This design was run with modified .lib files in place of the original ASAP7 PDK's. Gate delays, capacitances and power were changed (see the excerpt below), so these are not the results of the original ASAP7. The PDK's .lef, .gds and wire RC files are unchanged.

===== config.mk =====
export PLATFORM = asap7
export DESIGN_NAME = sdf_pair_aligner5
export DESIGN_NICKNAME = d
export VERILOG_FILES = /design/src/rtl/sdf_pair_aligner5_pkg.sv /design/src/rtl/sdf_pair_aligner5_half_buffer.sv /design/src/rtl/sdf_pair_aligner5.sv
export SDC_FILE = /design/constraint.sdc
export NUM_CORES = 1
export LEC_CHECK = 0
export ABC_AREA = 1
export BUFFER_PORTS_ARGS = -buffer_cell BUFx2_ASAP7_75t_R
export CORE_MARGIN = 1
export CORE_UTILIZATION = 50
export CORNER = TC
export DETAILED_ROUTE_END_ITERATION = 6
export GPL_ROUTABILITY_DRIVEN = 1
export GPL_TIMING_DRIVEN = 0
export PLACE_DENSITY = 0.76
export SYNTH_ARGS = -nofsm -noshare
export SYNTH_HDL_FRONTEND = slang
export SYNTH_SLANG_ARGS = --single-unit
export TC_NLDM_LIB_FILES = /design/modified/asap7sc7p5t_AO_RVT_TT_nldm_211120.lib /design/modified/asap7sc7p5t_INVBUF_RVT_TT_nldm_220122.lib /design/modified/asap7sc7p5t_OA_RVT_TT_nldm_211120.lib /design/modified/asap7sc7p5t_SIMPLE_RVT_TT_nldm_211120.lib /design/modified/asap7sc7p5t_SEQ_RVT_TT_nldm_220123.lib

===== constraint.sdc =====
# times in ps, capacitances in fF
create_clock -name clk -period 1102 [get_ports clk]
set_input_delay 275.5 -clock clk [delete_from_list [all_inputs] [get_ports clk]]
set_output_delay 275.5 -clock clk [all_outputs]
set_load 2 [all_outputs]

===== src/rtl/sdf_pair_aligner5_pkg.sv =====
// Shared FFT pipeline definitions: float and complex widths, stage-5 span
// constants, the sequencer phase encoding and the re/im slice helpers.
package sdf_pair_aligner5_pkg;

  localparam int FLOAT_LEN        = 32;
  localparam int CPLX_LEN         = 2 * FLOAT_LEN;
  localparam int HALF_LEN_S5      = 16;
  localparam int HALF_ADDR_LEN_S5 = 4;

  typedef logic [CPLX_LEN-1:0] cplx_t;

  // Block phase, taken directly from the sample counter MSB.
  typedef enum logic {
    PHASE_A = 1'b0,
    PHASE_B = 1'b1
  } phase_t;

  function automatic logic [FLOAT_LEN-1:0] cplx_re(input cplx_t w);
    return w[CPLX_LEN-1 -: FLOAT_LEN];
  endfunction

  function automatic logic [FLOAT_LEN-1:0] cplx_im(input cplx_t w);
    return w[FLOAT_LEN-1:0];
  endfunction

endpackage


===== src/rtl/sdf_pair_aligner5_half_buffer.sv =====
// First-half sample store: depth x width registers, one synchronous write
// port and one asynchronous read port. Contents are not reset.
module sdf_half_buffer #(
  parameter int width    = 64,
  parameter int depth    = 16,
  parameter int addr_len = 4
) (
  input  logic                clk,
  input  logic                wr_en,
  input  logic [addr_len-1:0] wr_addr,
  input  logic [width-1:0]    wr_data,
  input  logic [addr_len-1:0] rd_addr,
  output logic [width-1:0]    rd_data
);

  logic [width-1:0] mem [depth];

  // Capture a Phase-A sample into its slot.
  always_ff @(posedge clk) begin
    if (wr_en) begin
      mem[wr_addr] <= wr_data;
    end
  end

  assign rd_data = mem[rd_addr];

endmodule


===== src/rtl/sdf_pair_aligner5.sv =====
// Stage-5 SDF input sequencer: buffers the first half of each 2*D block,
// pairs sample n with sample n+D, enables the twiddle provider and emits
// {x1, x2, tf} aligned on pair_valid.
module sdf_pair_aligner5
  import sdf_pair_aligner5_pkg::*;
#(
  parameter int float_len     = FLOAT_LEN,
  parameter int half_len      = HALF_LEN_S5,
  parameter int half_addr_len = HALF_ADDR_LEN_S5
) (
  input  logic                   clk,
  input  logic                   rst,
  input  logic [2*float_len-1:0] data_in,
  input  logic                   data_in_valid,
  output logic                   tf_en,
  input  logic [2*float_len-1:0] tf_in,
  input  logic                   tf_in_valid,
  output logic [2*float_len-1:0] x1_out,
  output logic [2*float_len-1:0] x2_out,
  output logic [2*float_len-1:0] tf_out,
  output logic                   pair_valid,
  output logic                   align_err
);

  localparam int W = 2 * float_len;

  logic [half_addr_len:0]   cnt;
  logic [half_addr_len-1:0] idx;
  phase_t                   phase;
  logic                     wr_en;
  logic [W-1:0]             buf_rd;

  logic                     s1_valid;
  logic [W-1:0]             s1_x1;
  logic [W-1:0]             s1_x2;

  assign idx   = cnt[half_addr_len-1:0];
  assign phase = phase_t'(cnt[half_addr_len]);
  assign wr_en = data_in_valid && (phase == PHASE_A);
  assign tf_en = data_in_valid && (phase == PHASE_B);

  sdf_half_buffer #(
    .width    (W),
    .depth    (half_len),
    .addr_len (half_addr_len)
  ) u_buf (
    .clk     (clk),
    .wr_en   (wr_en),
    .wr_addr (idx),
    .wr_data (data_in),
    .rd_addr (idx),
    .rd_data (buf_rd)
  );

  // Sample counter: advances on valid input only, wraps naturally at 2*D.
  always_ff @(posedge clk or posedge rst) begin
    if (rst) begin
      cnt <= '0;
    end else if (data_in_valid) begin
      cnt <= cnt + 1'b1;
    end
  end

  // Stage 1: pair the buffered sample with the live Phase-B sample.
  always_ff @(posedge clk or posedge rst) begin
    if (rst) begin
      s1_valid <= 1'b0;
      s1_x1    <= '0;
      s1_x2    <= '0;
    end else begin
      s1_valid <= tf_en;
      if (tf_en) begin
        s1_x1 <= buf_rd;
        s1_x2 <= data_in;
      end
    end
  end

  // Stage 2: join the pair with the provider's twiddle, which arrives now.
  always_ff @(posedge clk or posedge rst) begin
    if (rst) begin
      pair_valid <= 1'b0;
      x1_out     <= '0;
      x2_out     <= '0;
      tf_out     <= '0;
    end else begin
      pair_valid <= s1_valid;
      if (s1_valid) begin
        x1_out <= s1_x1;
        x2_out <= s1_x2;
        tf_out <= tf_in;
      end
    end
  end

  // Sticky flag for any cycle where pair and twiddle streams disagree.
  always_ff @(posedge clk or posedge rst) begin
    if (rst) begin
      align_err <= 1'b0;
    end else if (s1_valid != tf_in_valid) begin
      align_err <= 1'b1;
    end
  end

endmodule

===== asap7_excerpts/config.mk =====
# Excerpt of asap7/config.mk
# The design's config.mk overrides what is set with ?=.
export DONT_USE_CELLS          = *x1p*_ASAP7* *xp*_ASAP7*
export DONT_USE_CELLS          += SDF* ICG*
export IO_PLACER_H             ?= M4
export IO_PLACER_V             ?= M5
export MIN_ROUTING_LAYER       ?= M2
export MIN_CLK_ROUTING_LAYER   ?= M4
export MAX_ROUTING_LAYER       ?= M7

===== asap7_excerpts/tech.lef =====
# Excerpt of asap7/lef/asap7_tech_1x_201209.lef
LAYER M1
  TYPE ROUTING ;
  DIRECTION VERTICAL ;
  PITCH 0.036 ;
  WIDTH 0.018 ;
END M1
LAYER M2
  TYPE ROUTING ;
  DIRECTION HORIZONTAL ;
  WIDTH 0.018 ;
  PITCH 0.045 0.036 ;
END M2
LAYER M3
  TYPE ROUTING ;
  DIRECTION VERTICAL ;
  PITCH 0.036 ;
  WIDTH 0.018 ;
END M3
LAYER M4
  TYPE ROUTING ;
  DIRECTION HORIZONTAL ;
  PITCH 0.048 ;
  WIDTH 0.024 ;
END M4
LAYER M5
  TYPE ROUTING ;
  DIRECTION VERTICAL ;
  PITCH 0.048 ;
  WIDTH 0.024 ;
END M5
LAYER M6
  TYPE ROUTING ;
  DIRECTION HORIZONTAL ;
  PITCH 0.064 ;
  WIDTH 0.032 ;
END M6
LAYER M7
  TYPE ROUTING ;
  DIRECTION VERTICAL ;
  PITCH 0.064 ;
  WIDTH 0.032 ;
  TYPE ROUTING ;
  DIRECTION VERTICAL ;
END M7
# Excerpt of asap7/lef/asap7sc7p5t_28_R_1x_220121a.lef
SITE asap7sc7p5t
  CLASS CORE ;
  SIZE 0.054 BY 0.270 ;
END asap7sc7p5t

===== asap7_excerpts/setRC.tcl =====
# Excerpt of asap7/setRC.tcl
# kohm/um and fF/um, for estimates until the routed wires are extracted.
set_layer_rc -layer M2 -resistance 4.62311E-02 -capacitance 1.84542E-01
set_layer_rc -layer M3 -resistance 3.63251E-02 -capacitance 1.53955E-01
set_layer_rc -layer M4 -resistance 2.03083E-02 -capacitance 1.89434E-01
set_layer_rc -layer M5 -resistance 1.93005E-02 -capacitance 1.71593E-01
set_layer_rc -layer M6 -resistance 1.18619E-02 -capacitance 1.76146E-01
set_layer_rc -layer M7 -resistance 1.25311E-02 -capacitance 1.47030E-01
set_wire_rc -signal -resistance 3.23151E-02 -capacitance 1.73323E-01
set_wire_rc -clock -resistance 5.13971E-02 -capacitance 1.44549E-01

===== asap7_excerpts/modified/cells.lib =====
/* modified .lib (not the original values) */
/* An excerpt, not the whole library; the values are the modified ones that the flow read. Cells:
   for some kinds of gate, the type with the most instances after synthesis (run 1). It also covers
   part of the worst setup path after synthesis (run 1). Delay tables are given for some arcs of
   that path, cut to the rows and columns near its slews and loads. Further tables are examples,
   with their first few index points only. Units and nominal conditions, the same in each file, are
   given once. Everything else is left out. */
/* /design/modified/asap7sc7p5t_AO_RVT_TT_nldm_211120.lib (modified) */
library (asap7sc7p5t_AO_RVT_TT_nldm_211120) {
  delay_model : table_lookup;
  capacitive_load_unit (1,ff);
  leakage_power_unit : "1pW";
  time_unit : "1ps";
  voltage_unit : "1V";
  nom_voltage : 0.7;
  lu_table_template (delay_template_7x7_x1) {
    variable_1 : input_net_transition;
    variable_2 : total_output_net_capacitance;
  }
  power_lut_template (power_template_7x7_x1) {
    variable_1 : input_transition_time;
    variable_2 : total_output_net_capacitance;
  }
  cell (AO21x1_ASAP7_75t_R) {
    area : 0.08748;
    leakage_power () {
      value : 229.319;
    }
    pin (Y) {
      direction : output;
      function : "(A1 * A2) + (B)";
      timing () {
        related_pin : "A1";
        timing_sense : positive_unate;
        timing_type : combinational;
        cell_rise (delay_template_7x7_x1) {
          index_1 ("5, 10");
          index_2 ("0.72, 1.44");
          values ( \
            "21.2039, 25.3657", \
            "22.6128, 26.7726" \
          );
        }
      }
      internal_power () {
        related_pin : "B";
        when : "(!A1 * !A2)";
        rise_power (power_template_7x7_x1) {
          index_1 ("5, 10");
          index_2 ("0.72, 1.44, 2.88");
          values ( \
            "0.18294, 0.190278, 0.196285", \
            "0.175411, 0.182334, 0.188562" \
          );
        }
      }
    }
    pin (A1) {
      direction : input;
      capacitance : 0.572706;
      rise_capacitance : 0.572706;
      fall_capacitance : 0.563903;
    }
    pin (A2) {
      direction : input;
      capacitance : 0.587121;
      rise_capacitance : 0.587121;
      fall_capacitance : 0.586698;
    }
    pin (B) {
      direction : input;
      capacitance : 0.587859;
      rise_capacitance : 0.581445;
      fall_capacitance : 0.587859;
    }
  }
}
/* /design/modified/asap7sc7p5t_INVBUF_RVT_TT_nldm_220122.lib (modified) */
library (asap7sc7p5t_INVBUF_RVT_TT_nldm_211120) {
  lu_table_template (delay_template_7x7_x1) {
    variable_1 : input_net_transition;
    variable_2 : total_output_net_capacitance;
  }
  cell (BUFx2_ASAP7_75t_R) {
    area : 0.0729;
    leakage_power () {
      value : 343.794;
    }
    pin (Y) {
      direction : output;
      function : "A";
      timing () {
        related_pin : "A";
        timing_sense : positive_unate;
        timing_type : combinational;
        cell_fall (delay_template_7x7_x1) {
          index_1 ("20, 40");
          index_2 ("5.76, 11.52");
          values ( \
            "44.8217, 58.5147", \
            "54.188, 67.7928" \
          );
        }
      }
    }
    pin (A) {
      direction : input;
      capacitance : 0.587707;
      rise_capacitance : 0.587707;
      fall_capacitance : 0.587653;
    }
  }
  cell (INVx1_ASAP7_75t_R) {
    area : 0.04374;
    leakage_power () {
      value : 113.061;
    }
    pin (Y) {
      direction : output;
      function : "!A";
      timing () {
        related_pin : "A";
        timing_sense : negative_unate;
        timing_type : combinational;
        cell_rise (delay_template_7x7_x1) {
          index_1 ("5, 10");
          index_2 ("0.72, 1.44, 2.88");
          values ( \
            "7.04529, 10.0381, 15.887", \
            "8.87335, 11.8482, 17.6592" \
          );
        }
      }
    }
    pin (A) {
      direction : input;
      capacitance : 0.663323;
      rise_capacitance : 0.663323;
      fall_capacitance : 0.663022;
    }
  }
}
/* /design/modified/asap7sc7p5t_OA_RVT_TT_nldm_211120.lib (modified) */
library (asap7sc7p5t_OA_RVT_TT_nldm_211120) {
  lu_table_template (delay_template_7x7_x1) {
    variable_1 : input_net_transition;
    variable_2 : total_output_net_capacitance;
  }
  cell (OA21x2_ASAP7_75t_R) {
    area : 0.10206;
    leakage_power () {
      value : 298.741;
    }
    pin (Y) {
      direction : output;
      function : "(A1 * B) + (A2 * B)";
      timing () {
        related_pin : "A1";
        timing_sense : positive_unate;
        timing_type : combinational;
        cell_rise (delay_template_7x7_x1) {
          index_1 ("5, 10, 20");
          index_2 ("1.44, 2.88");
          values ( \
            "26.7143, 31.3851", \
            "28.6405, 33.3082", \
            "32.8331, 37.4298" \
          );
        }
      }
    }
    pin (A1) {
      direction : input;
      capacitance : 0.477028;
      rise_capacitance : 0.470545;
      fall_capacitance : 0.477028;
    }
    pin (A2) {
      direction : input;
      capacitance : 0.503006;
      rise_capacitance : 0.502175;
      fall_capacitance : 0.503006;
    }
    pin (B) {
      direction : input;
      capacitance : 0.492482;
      rise_capacitance : 0.492482;
      fall_capacitance : 0.485995;
    }
  }
}
/* /design/modified/asap7sc7p5t_SIMPLE_RVT_TT_nldm_211120.lib (modified) */
library (asap7sc7p5t_SIMPLE_RVT_TT_nldm_211120) {
  lu_table_template (delay_template_7x7_x1) {
    variable_1 : input_net_transition;
    variable_2 : total_output_net_capacitance;
  }
  power_lut_template (power_template_7x7_x1) {
    variable_1 : input_transition_time;
    variable_2 : total_output_net_capacitance;
  }
  cell (AND2x2_ASAP7_75t_R) {
    area : 0.08748;
    leakage_power () {
      value : 203.709;
    }
    pin (Y) {
      direction : output;
      function : "(A * B)";
      timing () {
        related_pin : "A";
        timing_sense : positive_unate;
        timing_type : combinational;
        cell_rise (delay_template_7x7_x1) {
          index_1 ("5, 10, 20");
          index_2 ("1.44, 2.88");
          values ( \
            "27.8627, 33.0005", \
            "29.5995, 34.7218", \
            "32.9096, 38.0232" \
          );
        }
      }
    }
    pin (A) {
      direction : input;
      capacitance : 0.44466;
      rise_capacitance : 0.44466;
      fall_capacitance : 0.432495;
    }
    pin (B) {
      direction : input;
      capacitance : 0.484216;
      rise_capacitance : 0.483943;
      fall_capacitance : 0.484216;
    }
  }
  cell (NAND2x1_ASAP7_75t_R) {
    area : 0.08748;
    leakage_power () {
      value : 131.379;
    }
    pin (Y) {
      direction : output;
      function : "(!A) + (!B)";
      timing () {
        related_pin : "A";
        timing_sense : negative_unate;
        timing_type : combinational;
        cell_rise (delay_template_7x7_x1) {
          index_1 ("5, 10");
          index_2 ("0.72, 1.44");
          values ( \
            "12.0374, 15.4759", \
            "14.0273, 17.5786" \
          );
        }
      }
    }
    pin (A) {
      direction : input;
      capacitance : 1.03969;
      rise_capacitance : 1.03969;
      fall_capacitance : 1.00167;
    }
    pin (B) {
      direction : input;
      capacitance : 1.03985;
      rise_capacitance : 1.03829;
      fall_capacitance : 1.03985;
    }
  }
  cell (NOR2x1_ASAP7_75t_R) {
    area : 0.08748;
    leakage_power () {
      value : 99.296;
    }
    pin (Y) {
      direction : output;
      function : "(!A * !B)";
      timing () {
        related_pin : "B";
        timing_sense : negative_unate;
        timing_type : combinational;
        cell_fall (delay_template_7x7_x1) {
          index_1 ("10, 20, 40");
          index_2 ("0.72, 1.44, 2.88, 5.76");
          values ( \
            "7.88297, 10.0413, 14.307, 22.4275", \
            "10.1634, 12.9057, 17.2843, 25.4901", \
            "13.2921, 17.0297, 22.7977, 31.6626" \
          );
        }
      }
      internal_power () {
        related_pin : "B";
        rise_power (power_template_7x7_x1) {
          index_1 ("5, 10");
          index_2 ("0.72, 1.44");
          values ( \
            "0.437916, 0.446498", \
            "0.424032, 0.437238" \
          );
        }
      }
    }
    pin (A) {
      direction : input;
      capacitance : 0.831129;
      rise_capacitance : 0.799907;
      fall_capacitance : 0.831129;
    }
    pin (B) {
      direction : input;
      capacitance : 0.844259;
      rise_capacitance : 0.844259;
      fall_capacitance : 0.842209;
    }
  }
  cell (TIEHIx1_ASAP7_75t_R) {
    area : 0.04374;
    leakage_power () {
      value : 2.03425;
    }
    pin (H) {
      direction : output;
      function : "1";
    }
  }
  cell (XOR2x2_ASAP7_75t_R) {
    area : 0.16038;
    leakage_power () {
      value : 454.66;
    }
    pin (Y) {
      direction : output;
      function : "(A * !B) + (!A * B)";
      timing () {
        related_pin : "A";
        timing_sense : positive_unate;
        timing_type : combinational;
        when : "!B";
        cell_rise (delay_template_7x7_x1) {
          index_1 ("5, 10, 20");
          index_2 ("1.44, 2.88");
          values ( \
            "21.5015, 25.1481", \
            "22.6275, 26.2716", \
            "24.7153, 28.3424" \
          );
        }
      }
    }
    pin (A) {
      direction : input;
      capacitance : 0.930045;
      rise_capacitance : 0.847538;
      fall_capacitance : 0.930045;
    }
    pin (B) {
      direction : input;
      capacitance : 0.981751;
      rise_capacitance : 0.981751;
      fall_capacitance : 0.97398;
    }
  }
}
/* /design/modified/asap7sc7p5t_SEQ_RVT_TT_nldm_220123.lib (modified) */
library (asap7sc7p5t_SEQ_RVT_TT_nldm_220123) {
  lu_table_template (delay_template_7x7) {
    variable_1 : input_net_transition;
    variable_2 : total_output_net_capacitance;
  }
  power_lut_template (passive_power_template_7x1) {
    variable_1 : input_transition_time;
  }
  cell (DFFHQNx1_ASAP7_75t_R) {
    area : 0.2916;
    leakage_power () {
      value : 319.334;
    }
    pin (QN) {
      direction : output;
      function : "IQN";
      timing () {
        related_pin : "CLK";
        timing_sense : non_unate;
        timing_type : rising_edge;
        cell_rise (delay_template_7x7) {
          index_1 ("5, 10, 20");
          index_2 ("0.72, 1.44");
          values ( \
            "48.761, 53.8288", \
            "50.5558, 55.6293", \
            "53.9444, 59.0194" \
          );
        }
      }
    }
    pin (CLK) {
      direction : input;
      capacitance : 0.479483;
      rise_capacitance : 0.479212;
      fall_capacitance : 0.479483;
      internal_power () {
        when : "(!D * !QN)";
        fall_power (passive_power_template_7x1) {
          index_1 ("5, 10, 20");
          values ( \
            "0.998476, 0.992505, 0.98224" \
          );
        }
      }
    }
    pin (D) {
      direction : input;
      capacitance : 0.56441;
      rise_capacitance : 0.56441;
      fall_capacitance : 0.561263;
    }
    ff (IQN,IQNN) {
      clocked_on : "CLK";
      next_state : "!D";
    }
  }
}

Results with the modified .lib:
# Cells and area after synthesis (run 1), for the excerpt's cell types
# synth_cells_by_type
cell	n	area_um2
NOR2x1	3543	309.942
AO21x1	1183	103.489
DFFHQNx1	1024	298.598
INVx1	461	20.164
BUFx2	328	23.911
NAND2x1	128	11.197
AND2x2	64	5.599
XOR2x2	2	0.321
OA21x2	2	0.204
TIEHIx1	1	0.044
types not in the excerpt (15)	927	195.620
all cells	7663	969.089

# Cell delays on the worst setup path before layout (run 1)
# Ideal clock, no wire load.
# synth_launch
path_kind	in2out
port_arrival_ps	275.5
# synth_arcs
cell	pins	edge_in_out	in_slew_ps	fanout	output_load_fF	cell_delay_ps
INVx1	A -> Y	fall -> rise	0.0	3	2.22	11.4
NOR2x1	B -> Y	rise -> fall	21.7	4	2.43	16.3
BUFx2	A -> Y	fall -> fall	21.8	10	5.88	46.0
BUFx2	A -> Y	fall -> fall	33.8	11	7.84	56.2
# synth_path_end
arrival_time_ps	405.4
required_time_ps	826.5
setup_slack_ps	421.1

Results with the modified .lib:
==> metrics.md, run 1 <==
| Metric | Value |
|---|---|
| Routability cong. | 0.599 |
| Register share of total power | 42.9% |
| DRC | 0 |
| Fmax | 1150 MHz |
| Tmin final | 866 ps |
| Synthesized area | 969 um^2 |
| IO Port Bufs | 326 |
| Mean routed wirelength per cell | 2.84 um |
| Final worst path period share | 78.6% |
| Die Y | 46.0 um |
| Leak | 1300 nW |
| Die area | 0.00212 mm^2 |
| Synth Flop Type | DFFHQNx1 |
| Critical path class | primary input to output pin |
| Warnings from Yosys | 1 |
| # diodes | 0 |
| Maximum vdd ir drop | 0.00397 V |
| M4 WL post-DR | 3.16 mm |
| H-tree depth | 3 |
| Top post-synthesis cells by area | NOR2x1, DFFHQNx1, DFFASRHQNx1 |
| # resized after CTS | 0 |
| Synthesis-to-finish area growth | 9.37% |
| Core area | 0.00192 mm^2 |
| Filler cells | 9864 |
| IO Count | 327 |
| CTS root buffer | BUFx16f |
| Avg Cell Area, Syn | 0.126 um^2 |
| # hold bufs at CTS | 0 |
| Switch Pwr | 3.27 mW |
| Clock skew | 16.6 ps |
| Sw Share | 26.5% |
| Slew Limit Fails | 0 |
| Synth async-reset ratio | 24.3% |
| Cell variety after synth | 25 |
| CP Max Fanout | 11 |
| CTS tree | done |
| Die X-Extent | 46.0 um |
| M2 wire length | 9.25 mm |
| WHS | 62.1 ps |
| DRT antenna net count | 0 |
| R2R Setup Slk | 662 ps |
| Worst slew pin tran | 246 ps |
| PwrDens | 11600 mW/mm^2 |
| Cell row count | 162 |
| Total gr overflow | 0 |
| Share of cells above drive strength 1 | 14.2% |
| CP required | 827 ps |
| Pre-antenna DRT Iters | 4 |
| Sequential share of the synthesized area | 43.6% |
| Pint | 9.06 mW |
| RSZ-0062 raised after global routing | false |
| Initial DRC Count | 1152 |
| Logic pwr share | 43.8% |
| Worst EP arrival | 591 ps |
| Layout Nets | 8524 |
| Top-area cell type share of the netlist area | 32.0% |
| Via-per-instance ratio | 7.49 |
| Clock power frac | 13.3% |
| Drt total wl | 25.2 mm |
| Setup TNS | 0 ps |
| Status | finished, final reports clean |
| CTS Buf Count | 70 |
| Total number of vias | 66293 |
| #FFs+latches synth | 1352 |
| Starting Density | 50.4% |
| Most frequent cell after synthesis | NOR2x1 |
| Setup crit start kind | primary input |
| Relative slew slack | 23.0% |
| Vias in the first global route | 58638 |
| Fin worst setup slack | 236 ps |
| M3 wire length | 12.1 mm |
| Post-synth top cells | NOR2x1, AO21x1, DFFHQNx1, INVx1 |
| Pre-CTS setup slack | 238 ps |
| Reg clk slew, reported paths | 26 ps |
| First-pass GRT wire length | 36.0 mm |
| Total setup buffers inserted after CTS | 0 |
| CTS max path bufs | 3 |
| Post-Syn Instances | 7663 |
| Cell type with the largest total area after synthesis | NOR2x1 |
| MaxCap Viol Count | 0 |
| Hpwl dp | 18.1 mm |
| Worst skew pair latency | 147 ps |
| CP endpoint kind | output pin |
| HP Class | flip-flop to flip-flop |
| Clk sinks | 1352 |
| Final hold violations | 0 |
| Total track usage | 13.9% |
| Count of final setup violators | 0 |
| Largest net degree at the start of global routing | 82 |
==> layout make-up <==
| class | count | area [um^2] | share of cell area [%] |
|---|---|---|---|
| well taps | 406 | 11.8 | 1.12 |
| clock buffers | 108 | 36.1 | 3.41 |
| multi-input cells | 5288 | 475 | 44.8 |
| inverters | 464 | 20.5 | 1.93 |
| clock inverters | 21 | 2.89 | 0.272 |
| tie cells | 328 | 14.3 | 1.35 |
| flip-flops and latches | 1352 | 423 | 39.9 |
| plain buffers | 558 | 50.5 | 4.77 |
| repair buffers | 330 | 25.5 | 2.41 |
==> kinds of logic (layout without fill, tap and decap cells) <==
family                 Yosys count  after routing  synth area share (%)
other                            1            328               0.00451
XOR/XNOR                         3              3                0.0496
AO/OA/AOI/OAI                 1477           1477                  14.1
buffers and inverters         1022           1481                  7.31
AND/OR/NAND/NOR               3808           3808                  34.9
flip-flops                    1352           1352                  43.6
==> worst paths after layout <==
kind,from,end,cells past startpoint
min in group asynchronous,rst,s1_x2[34]$_DFFE_PP0P_,2
max in group asynchronous,rst,x1_out[60]$_DFFE_PP0P_,4
setup reg to reg,s1_valid$_DFF_PP0_,x1_out[5]$_DFFE_PP0P_,5
hold reg to reg,s1_x2[54]$_DFFE_PP0P_,x2_out[54]$_DFFE_PP0P_,2
hold / removal,s1_x2[54]$_DFFE_PP0P_,x2_out[54]$_DFFE_PP0P_,2
setup / recovery,data_in_valid,tf_en,6
==> cells in the final DEF (no fill, tap or decap), types with 68 or more instances in the layout <==
master / netlist / routed
DFFHQNx1: 1024 / 1024
NAND2x1: 128 / 128
BUFx3: 121 / 121
TIEHIx1: 1 / 328
AOI21x1: 192 / 192
AO21x2: 99 / 99
DFFASRHQNx1: 328 / 328
BUFx24: 0 / 68
NOR2x1: 3543 / 3543
AO21x1: 1183 / 1183
BUFx2: 328 / 664
INVx1: 461 / 461
==> power groups by stage <==
| stage | Combinational [mW] | Sequential (mW) | Clock (mW) |
|---|---|---|---|
| after floorplan | 4.68 | 5.35 | 0 |
| after global placement | 5.32 | 5.40 | 0 |
| after detailed placement | 5.36 | 5.40 | 0 |
| after CTS | 5.38 | 5.29 | 1.64 |
| after global routing | 5.59 | 5.33 | 1.68 |
| final | 5.40 | 5.29 | 1.64 |
==> layer usage <==
layer,up-vias,part of all wire (%),track usage (%)
M1,24692,-,-
M7,-,0,0
M6,0,0.044,0
M5,14,2.4,2.11
M4,434,13,4.11
M2,36665,37,33.1
M3,4488,48,28.7
==> sequential cells by signal, indices dropped and copies added, names as in the netlist <==
name	cells
s1_x2	64
pair_valid	1
cnt	5
x1_out	64
s1_x1	64
u_buf.mem	1024
align_err	1
tf_out	64
x2_out	64
s1_valid	1
==> critical path: stages <==
cell	delay (ps)
BUFx2	33
INVx1	22
NOR2x1	20
BUFx2	90
BUFx2	89
BUFx2	51
==> stage by stage <==
| stage | util (%) | instances | power [mW] | area [um^2] |
|---|---|---|---|---|
| 2_1_floorplan | - | 7990 | 10.0 | 983 |
| 3_3_place_gp | 53.0 | 8722 | 10.7 | 1020 |
| 3_5_place_dp | 53.1 | 8726 | 10.8 | 1020 |
| 4_1_cts | 55.1 | 8855 | 12.3 | 1060 |
| 5_1_grt | 55.1 | 8855 | 12.6 | 1060 |
| 6_report | 55.1 | 8855 | 12.3 | 1060 |
Power figures use the tool's default switching activity.
==> run 2: changes to the inputs <==
--- a/config.mk
+++ b/config.mk
@@ -5,7 +5,7 @@
 export SDC_FILE = /design/constraint.sdc
 export NUM_CORES = 1
 export LEC_CHECK = 0
-export ABC_AREA = 1
+export ABC_AREA = 0
 export BUFFER_PORTS_ARGS = -buffer_cell BUFx2_ASAP7_75t_R
 export CORE_MARGIN = 1
 export CORE_UTILIZATION = 50
==> constraint.sdc (replaced) <==
# times in ps, capacitances in fF
create_clock -name clk -period 750 [get_ports clk]
set_input_delay 187.5 -clock clk [delete_from_list [all_inputs] [get_ports clk]]
set_output_delay 187.5 -clock clk [all_outputs]
set_load 2 [all_outputs]
Results with the modified .lib:
==> run 2 against run 1 <==
Compared with the run above: combinational power rose by 13%; highest routed layer is now M7; flip-flop and latch count did not move; critical endpoint unchanged; synthesized area is 9.1% lower.
==> metrics.md, run 2 <==
| Metric | Value |
|---|---|
| Routability cong. | 0.643 |
| DRT antenna net count | 0 |
| Setup TNS | 0 ps |
| Critical path class | flip-flop to output pin |
| Post-Syn Instances | 6767 |
| Pre-antenna DRT Iters | 5 |
| M4 WL post-DR | 4.95 mm |
| Area of the multi-input gates | 381 um^2 |
| Clk sinks | 1352 |
| Synth async-reset ratio | 24.3% |
| # diodes | 0 |
| Warnings from Yosys | 1 |
| Status | finished, final reports clean |
| Tmin final | 706 ps |
| Final worst path period share | 94.1% |
| RSZ-0062 raised after global routing | false |
| Reg clk slew, reported paths | 29 ps |
| Vias in the first global route | 56264 |
| Core area | 0.00175 mm^2 |
| Worst EP arrival | 518 ps |
| Die area | 0.00193 mm^2 |
| Cell type with the largest total area after synthesis | DFFHQNx1 |
| Relative slew slack | 22.1% |
| Worst skew pair latency | 166 ps |
| CP endpoint kind | output pin |
| First-pass GRT wire length | 36.5 mm |
| Maximum vdd ir drop | 0.00480 V |
| MaxCap Viol Count | 0 |
| Share of cells above drive strength 1 | 25.6% |
| Post-synth top cells | AO21x1, DFFHQNx1, INVx1, NAND2x1, NOR2x1 |
| Cell row count | 155 |
| CTS Buf Count | 66 |
| Setup crit start kind | flip-flop |
| Pre-CTS setup slack | 24.8 ps |
| Starting Density | 50.2% |
| # hold bufs at CTS | 0 |
| Dpl cells | 7811 |
| CTS max path bufs | 3 |
| Synthesized area | 881 um^2 |
| Total gr overflow | 0 |
| Sequential share of the synthesized area | 48.0% |
| IO Count | 327 |
| Biggest register | u_buf.mem |
| Largest net degree at the start of global routing | 82 |
| Filler cells | 8761 |
| Leak | 1320 nW |
| HP Class | primary input to async pin |
| Count of final setup violators | 0 |
| Final hold violations | 0 |
| Top post-synthesis cells by area | DFFHQNx1, DFFASRHQNx1, AO21x1 |
| Most frequent cell after synthesis | AO21x1 |
| Clock skew | 18.4 ps |
| Top-area cell type share of the netlist area | 33.9% |
| CP required | 563 ps |
| H-tree depth | 3 |
| Total number of vias | 66164 |
| CTS root buffer | BUFx8 |
| Mean routed wirelength per cell | 3.29 um |
| Worst slew pin tran | 249 ps |
| Via-per-instance ratio | 8.34 |
| IO Port Bufs | 325 |
| Total track usage | 15.6% |
| Most frequent cells in the layout | AO21x1, DFFHQNx1, BUFx2 |
| Drt total wl | 26.1 mm |
| Initial DRC Count | 1694 |
| Layout Nets | 7625 |
| Avg Cell Area, Syn | 0.130 um^2 |
| Max reg flops | 1024 |
| Slew Limit Fails | 0 |
| Commonest non-fill, non-tap cell in the layout | AO21x1 |
| Reg2reg path depth | 6 |
| Hpwl dp | 19.5 mm |
| Fmax | 1420 MHz |
| #FFs+latches synth | 1352 |
| Synthesis-to-finish area growth | 8.99% |
| Fin worst setup slack | 44.4 ps |
| Cell variety after synth | 30 |
| Synth Flop Type | DFFHQNx1 |
| Die Y | 44.0 um |
| Cell Count, Final, Fillers Out | 7931 |
| DRC | 0 |
| CP Max Fanout | 11 |
| M2 wire length | 8.39 mm |
| CTS tree | done |
| Die X-Extent | 44.0 um |
| PwrDens | 16000 mW/mm^2 |
| M3 wire length | 11.9 mm |
| Sequential Area | 423 um^2 |
[run 2: where the power goes]
group / total, mW / internal (mW) / switching (mW)
sequential: 7.41 / 6.82 / 0.590
clock: 1.85 / 1.09 / 0.756
combinational: 6.10 / 3.65 / 2.45
total: 15.4 / 11.6 / 3.79
[run 2: kinds of logic (layout without fill, tap and decap cells)]
kind of cell	count (synthesis)	count (layout)	synth area share, %
compound gates	2105	2105	23.3
simple gates	1981	1981	19.8
flops	1352	1352	48.0
buf+inv	1323	1772	8.72
xor+xnor	5	5	0.0911
other cells	1	328	0.00497
[run 2: worst max-delay path, stage by stage, from the launching register on]
cell         delay, ps
DFFASRHQNx1         75
BUFx3               60
INVx1               27
NAND2x2             36
INVx2               33
BUFx2               62
BUFx2               50
[run 2: layout make-up]
type / count / area share [%]
buffer: 573 / 4.59
clock buffer: 106 / 2.72
clock inverter: 12 / 0.176
inverter: 750 / 3.43
multi-input combinational: 4091 / 39.7
sequential: 1352 / 44.1
tap: 388 / 1.18
tie: 328 / 1.49
timing repair buffer: 331 / 2.67
[run 2: final timing paths]
path | startpoint | end | slack [ps]
setup reg to reg | cnt[0]$_DFFE_PP0P_ | s1_x1[1]$_DFFE_PP0P_ | 213
hold / removal | rst | x2_out[33]$_DFFE_PP0P_ | 48
hold reg to reg | align_err$_DFFE_PP0P_ | align_err$_DFFE_PP0P_ | 60
max in group asynchronous | rst | s1_x1[36]$_DFFE_PP0P_ | 405
setup / recovery | cnt[4]$_DFFE_PP0P_ | tf_en | 44
min in group clk | tf_in[3] | tf_out[3]$_DFFE_PP0P_ | 53
[run 2: routing by layer]
layer  GRT usage, %  part of all wire [%]
M2             36.0                    32
M3             30.4                    46
M4             7.10                    19
M5             3.16                   2.9
M6            0.190                  0.23
M7           0.0483                 0.031
[run 2: timing repair]
item / CTS / global route
setup buffers: 0 / 2
gates resized for setup: 3 / 0
endpoints found under the setup margin: 1 / 1
pin swaps: 1 / 1
[run 2: stage by stage]
step / util (%) / area [um^2] / hold WS [ps] / power, mW
2_1_floorplan: - / 895 / 58.0 / 12.6
4_1_cts: 54.7 / 960 / 38.9 / 15.3
5_1_grt: 54.7 / 960 / 38.5 / 15.6
6_report: 54.7 / 960 / 48.0 / 15.4
3_5_place_dp: 53.1 / 932 / 60.2 / 13.6
3_3_place_gp: 53.0 / 930 / 59.9 / 13.5
==> run 3: changes to the inputs <==
--- a/config.mk
+++ b/config.mk
@@ -8,13 +8,15 @@
 export ABC_AREA = 0
 export BUFFER_PORTS_ARGS = -buffer_cell BUFx2_ASAP7_75t_R
 export CORE_MARGIN = 1
-export CORE_UTILIZATION = 50
+export CORE_UTILIZATION = 30
 export CORNER = TC
 export DETAILED_ROUTE_END_ITERATION = 6
 export GPL_ROUTABILITY_DRIVEN = 1
 export GPL_TIMING_DRIVEN = 0
-export PLACE_DENSITY = 0.76
+export PLACE_DENSITY = 0.53
 export SYNTH_ARGS = -nofsm -noshare
 export SYNTH_HDL_FRONTEND = slang
+export SYNTH_HIERARCHICAL = 1
+export SYNTH_MINIMUM_KEEP_SIZE = 0
 export SYNTH_SLANG_ARGS = --single-unit
 export TC_NLDM_LIB_FILES = /design/modified/asap7sc7p5t_AO_RVT_TT_nldm_211120.lib /design/modified/asap7sc7p5t_INVBUF_RVT_TT_nldm_220122.lib /design/modified/asap7sc7p5t_OA_RVT_TT_nldm_211120.lib /design/modified/asap7sc7p5t_SIMPLE_RVT_TT_nldm_211120.lib /design/modified/asap7sc7p5t_SEQ_RVT_TT_nldm_220123.lib
Results with the modified .lib:
==> run 3 against run 2 <==
Compared with the run above: sequential power increased by 3.9%; clock-buffer cell count down 1; core utilization fell by 21 points; flip-flop and latch count did not move; power increased by 10%; clock skew shrank 0.49 ps; clock power rose by 32%; final area grew 2.7%; setup slack better by 88 ps; wire length shrank 2.0%; synthesized area rose by 0.78%; non-clock buffer count is 2 lower; critical endpoint is now u_buf/mem[11][17]$_DFFE_PP_; largest cell class unchanged.
==> metrics.md, run 3 <==
| Metric | Value |
|---|---|
| Status | finished, final reports clean |
| Mean routed wirelength per cell | 3.16 um |
| # diodes | 0 |
| CTS tree | done |
| CP endpoint kind | flip-flop |
| DRC | 0 |
| Post-synth top cells | DFFHQNx1, AO21x1, NOR2x1, INVx1, NAND2x1 |
| Cell variety after synth | 28 |
| Cell Chain, Critical Path | BUFx3 -> BUFx3 -> AND2x2 -> AND3x1 -> AND3x1 -> BUFx2 -> BUFx3 -> NOR2x1 -> AO21x1 |
| Post-layout total power | 17.0 mW |
| Initial DRC Count | 1607 |
| Total number of vias | 62150 |
| Pre-antenna DRT Iters | 4 |
| Biggest register | u_buf/mem |
| M4 WL post-DR | 1.85 mm |
| Synthesis-to-finish area growth | 11.1% |
| Max reg flops | 1024 |
| Fin worst setup slack | 132 ps |
| Core area | 0.00295 mm^2 |
| CP required | 885 ps |
| Layout Nets | 7575 |
| Clock skew | 17.9 ps |
| Leak | 1340 nW |
| Slew Limit Fails | 0 |
| Starting Density | 30.1% |
| Count of final setup violators | 0 |
| Worst EP arrival | 752 ps |
| Synth Flop Type | DFFHQNx1 |
| Post-Syn Instances | 6712 |
| # resized after CTS | 0 |
| HP Class | primary input to async pin |
| Commonest non-fill, non-tap cell in the layout | DFFHQNx1 |
| M2 wire length | 10.4 mm |
| CTS max path bufs | 3 |
| CTS Buf Count | 71 |
| Worst skew pair latency | 152 ps |
| WHS | 57.6 ps |
| IO Port Bufs | 326 |
| Maximum vdd ir drop | 0.00581 V |
| Fmax | 1620 MHz |
| Critical path class | flip-flop to flip-flop |
| #FFs+latches synth | 1352 |
| Largest net degree at the start of global routing | 82 |
| Die X-Extent | 56.4 um |
| Setup crit start kind | flip-flop |
| Warnings from Yosys | 33 |
| PwrDens | 17200 mW/mm^2 |
| H-tree depth | 3 |
| Cell row count | 201 |
| Die area | 0.00318 mm^2 |
| Die Y | 56.4 um |
| Final core occ | 33.4% |
| Total gr overflow | 0 |
| Most frequent cells in the layout | DFFHQNx1, AO21x1, NOR2x1 |
| Clk sinks | 1352 |
| Top post-synthesis cells by area | DFFHQNx1, DFFASRHQNx1, AO21x1 |
| RSZ-0062 raised after global routing | false |
| Dpl cells | 7974 |
| M3 wire length | 12.6 mm |
| First-pass GRT wire length | 35.7 mm |
| Cell Count, Final, Fillers Out | 8104 |
| Total track usage | 9.34% |
| Synth async-reset ratio | 24.3% |
| Via-per-instance ratio | 7.67 |
| Cell type with the largest total area after synthesis | DFFHQNx1 |
| Final hold violations | 0 |
| Filler cells | 13839 |
| Drt total wl | 25.6 mm |
| Total setup buffers inserted after CTS | 0 |
| Most common cell on crit path | BUFx3 |
| Slowest stage cell, crit path | BUFx2 |
| Final worst path period share | 82.4% |
| Avg Cell Area, Syn | 0.132 um^2 |
| Hpwl dp | 18.8 mm |
| Reg clk slew, reported paths | 23 ps |
| Top-area cell type share of the netlist area | 33.6% |
| Pre-CTS setup slack | 134 ps |
| Relative slew slack | 7.67% |
| Synthesized area | 888 um^2 |
| Sequential share of the synthesized area | 47.7% |
| CTS root buffer | BUFx16f |
| Vias in the first global route | 55054 |
| Tmin final | 618 ps |
| # hold bufs at CTS | 0 |
| Most frequent cell after synthesis | DFFHQNx1 |
| Worst slew pin tran | 295 ps |
| Slowest stage delay, CP | 96 ps |
| IO Count | 327 |
| DRT antenna net count | 0 |
| Share of cells above drive strength 1 | 29.3% |
| Routability cong. | 0.584 |
| MaxCap Viol Count | 0 |
| CP Max Fanout | 10 |
[run 3: changes by cell type after synthesis, sizes merged, moves of 34 or more]
cell / previous run / this run
OA33: 0 / 128
INV: 750 / 848
AO21: 1298 / 960
OA21: 422 / 385
AND3: 402 / 5
OR4: 37 / 3
NAND2: 702 / 772
OA211: 266 / 512
NOR2: 628 / 898
AO32: 64 / 0
OR3: 61 / 128
[run 3: report_power, final]
part	internal [mW]	switching, mW	total, mW
Combinational	4.41	2.39	6.80
Sequential	6.98	0.723	7.70
Clock	1.66	0.796	2.45
[run 3: metal layers]
| layer | GRT usage, % | share of wire (%) | up-vias |
|---|---|---|---|
| M1 | - | - | 22955 |
| M2 | 22.2 | 41 | 35317 |
| M3 | 19.7 | 49 | 3409 |
| M4 | 1.75 | 7.2 | 461 |
| M5 | 1.75 | 2.9 | 6 |
| M6 | 0 | 0 | 2 |
| M7 | 0 | 0 | - |
[run 3: layout make-up]
type / instances / area, um^2 / area share (%)
buffer: 571 / 50.3 / 5.10
clock buffer: 105 / 36.7 / 3.73
clock inverter: 24 / 3.41 / 0.346
inverter: 848 / 37.3 / 3.78
multi-input combinational: 3940 / 377 / 38.3
sequential: 1352 / 423 / 42.9
tap: 605 / 17.6 / 1.79
tie: 328 / 14.3 / 1.46
timing repair buffer: 331 / 26.0 / 2.63
[run 3: cell families after synthesis]
family | after synthesis | share of synthesized area, %
flip-flops | 1352 | 47.7
AO/OA/AOI/OAI | 1985 | 22.7
AND/OR/NAND/NOR | 1950 | 19.7
buffers and inverters | 1419 | 9.85
other | 1 | 0.00493
XOR/XNOR | 5 | 0.0903
[run 3: path summary, 6_finish.rpt]
path / from / endpoint / slack (ps) / cells past startpoint
setup / recovery: cnt[4]$_DFFE_PP0P_ / u_buf/mem[11][17]$_DFFE_PP_ / 132 / 9
max in group asynchronous: rst / s1_x1[16]$_DFFE_PP0P_ / 308 / 5
setup reg to reg: cnt[4]$_DFFE_PP0P_ / u_buf/mem[11][17]$_DFFE_PP_ / 132 / 9
hold / removal: rst / tf_out[33]$_DFFE_PP0P_ / 58 / 2
hold reg to reg: align_err$_DFFE_PP0P_ / align_err$_DFFE_PP0P_ / 59 / 1
min in group clk: align_err$_DFFE_PP0P_ / align_err$_DFFE_PP0P_ / 59 / 1
[run 3: through the flow]
stage,instance area [um^2],TNS [ps]
after floorplan,902,0
after global placement,943,-32187
after CTS,985,0
after global routing,986,0
after detailed placement,945,0
final,986,0
[run 3: critical path, delay by kind of cell (launching register included)]
family	cells	cell delay, ps
and+or+nand+nor	4	162
DFF	1	91
AOI/OAI and AO/OA	1	30
buffers and inverters	4	291
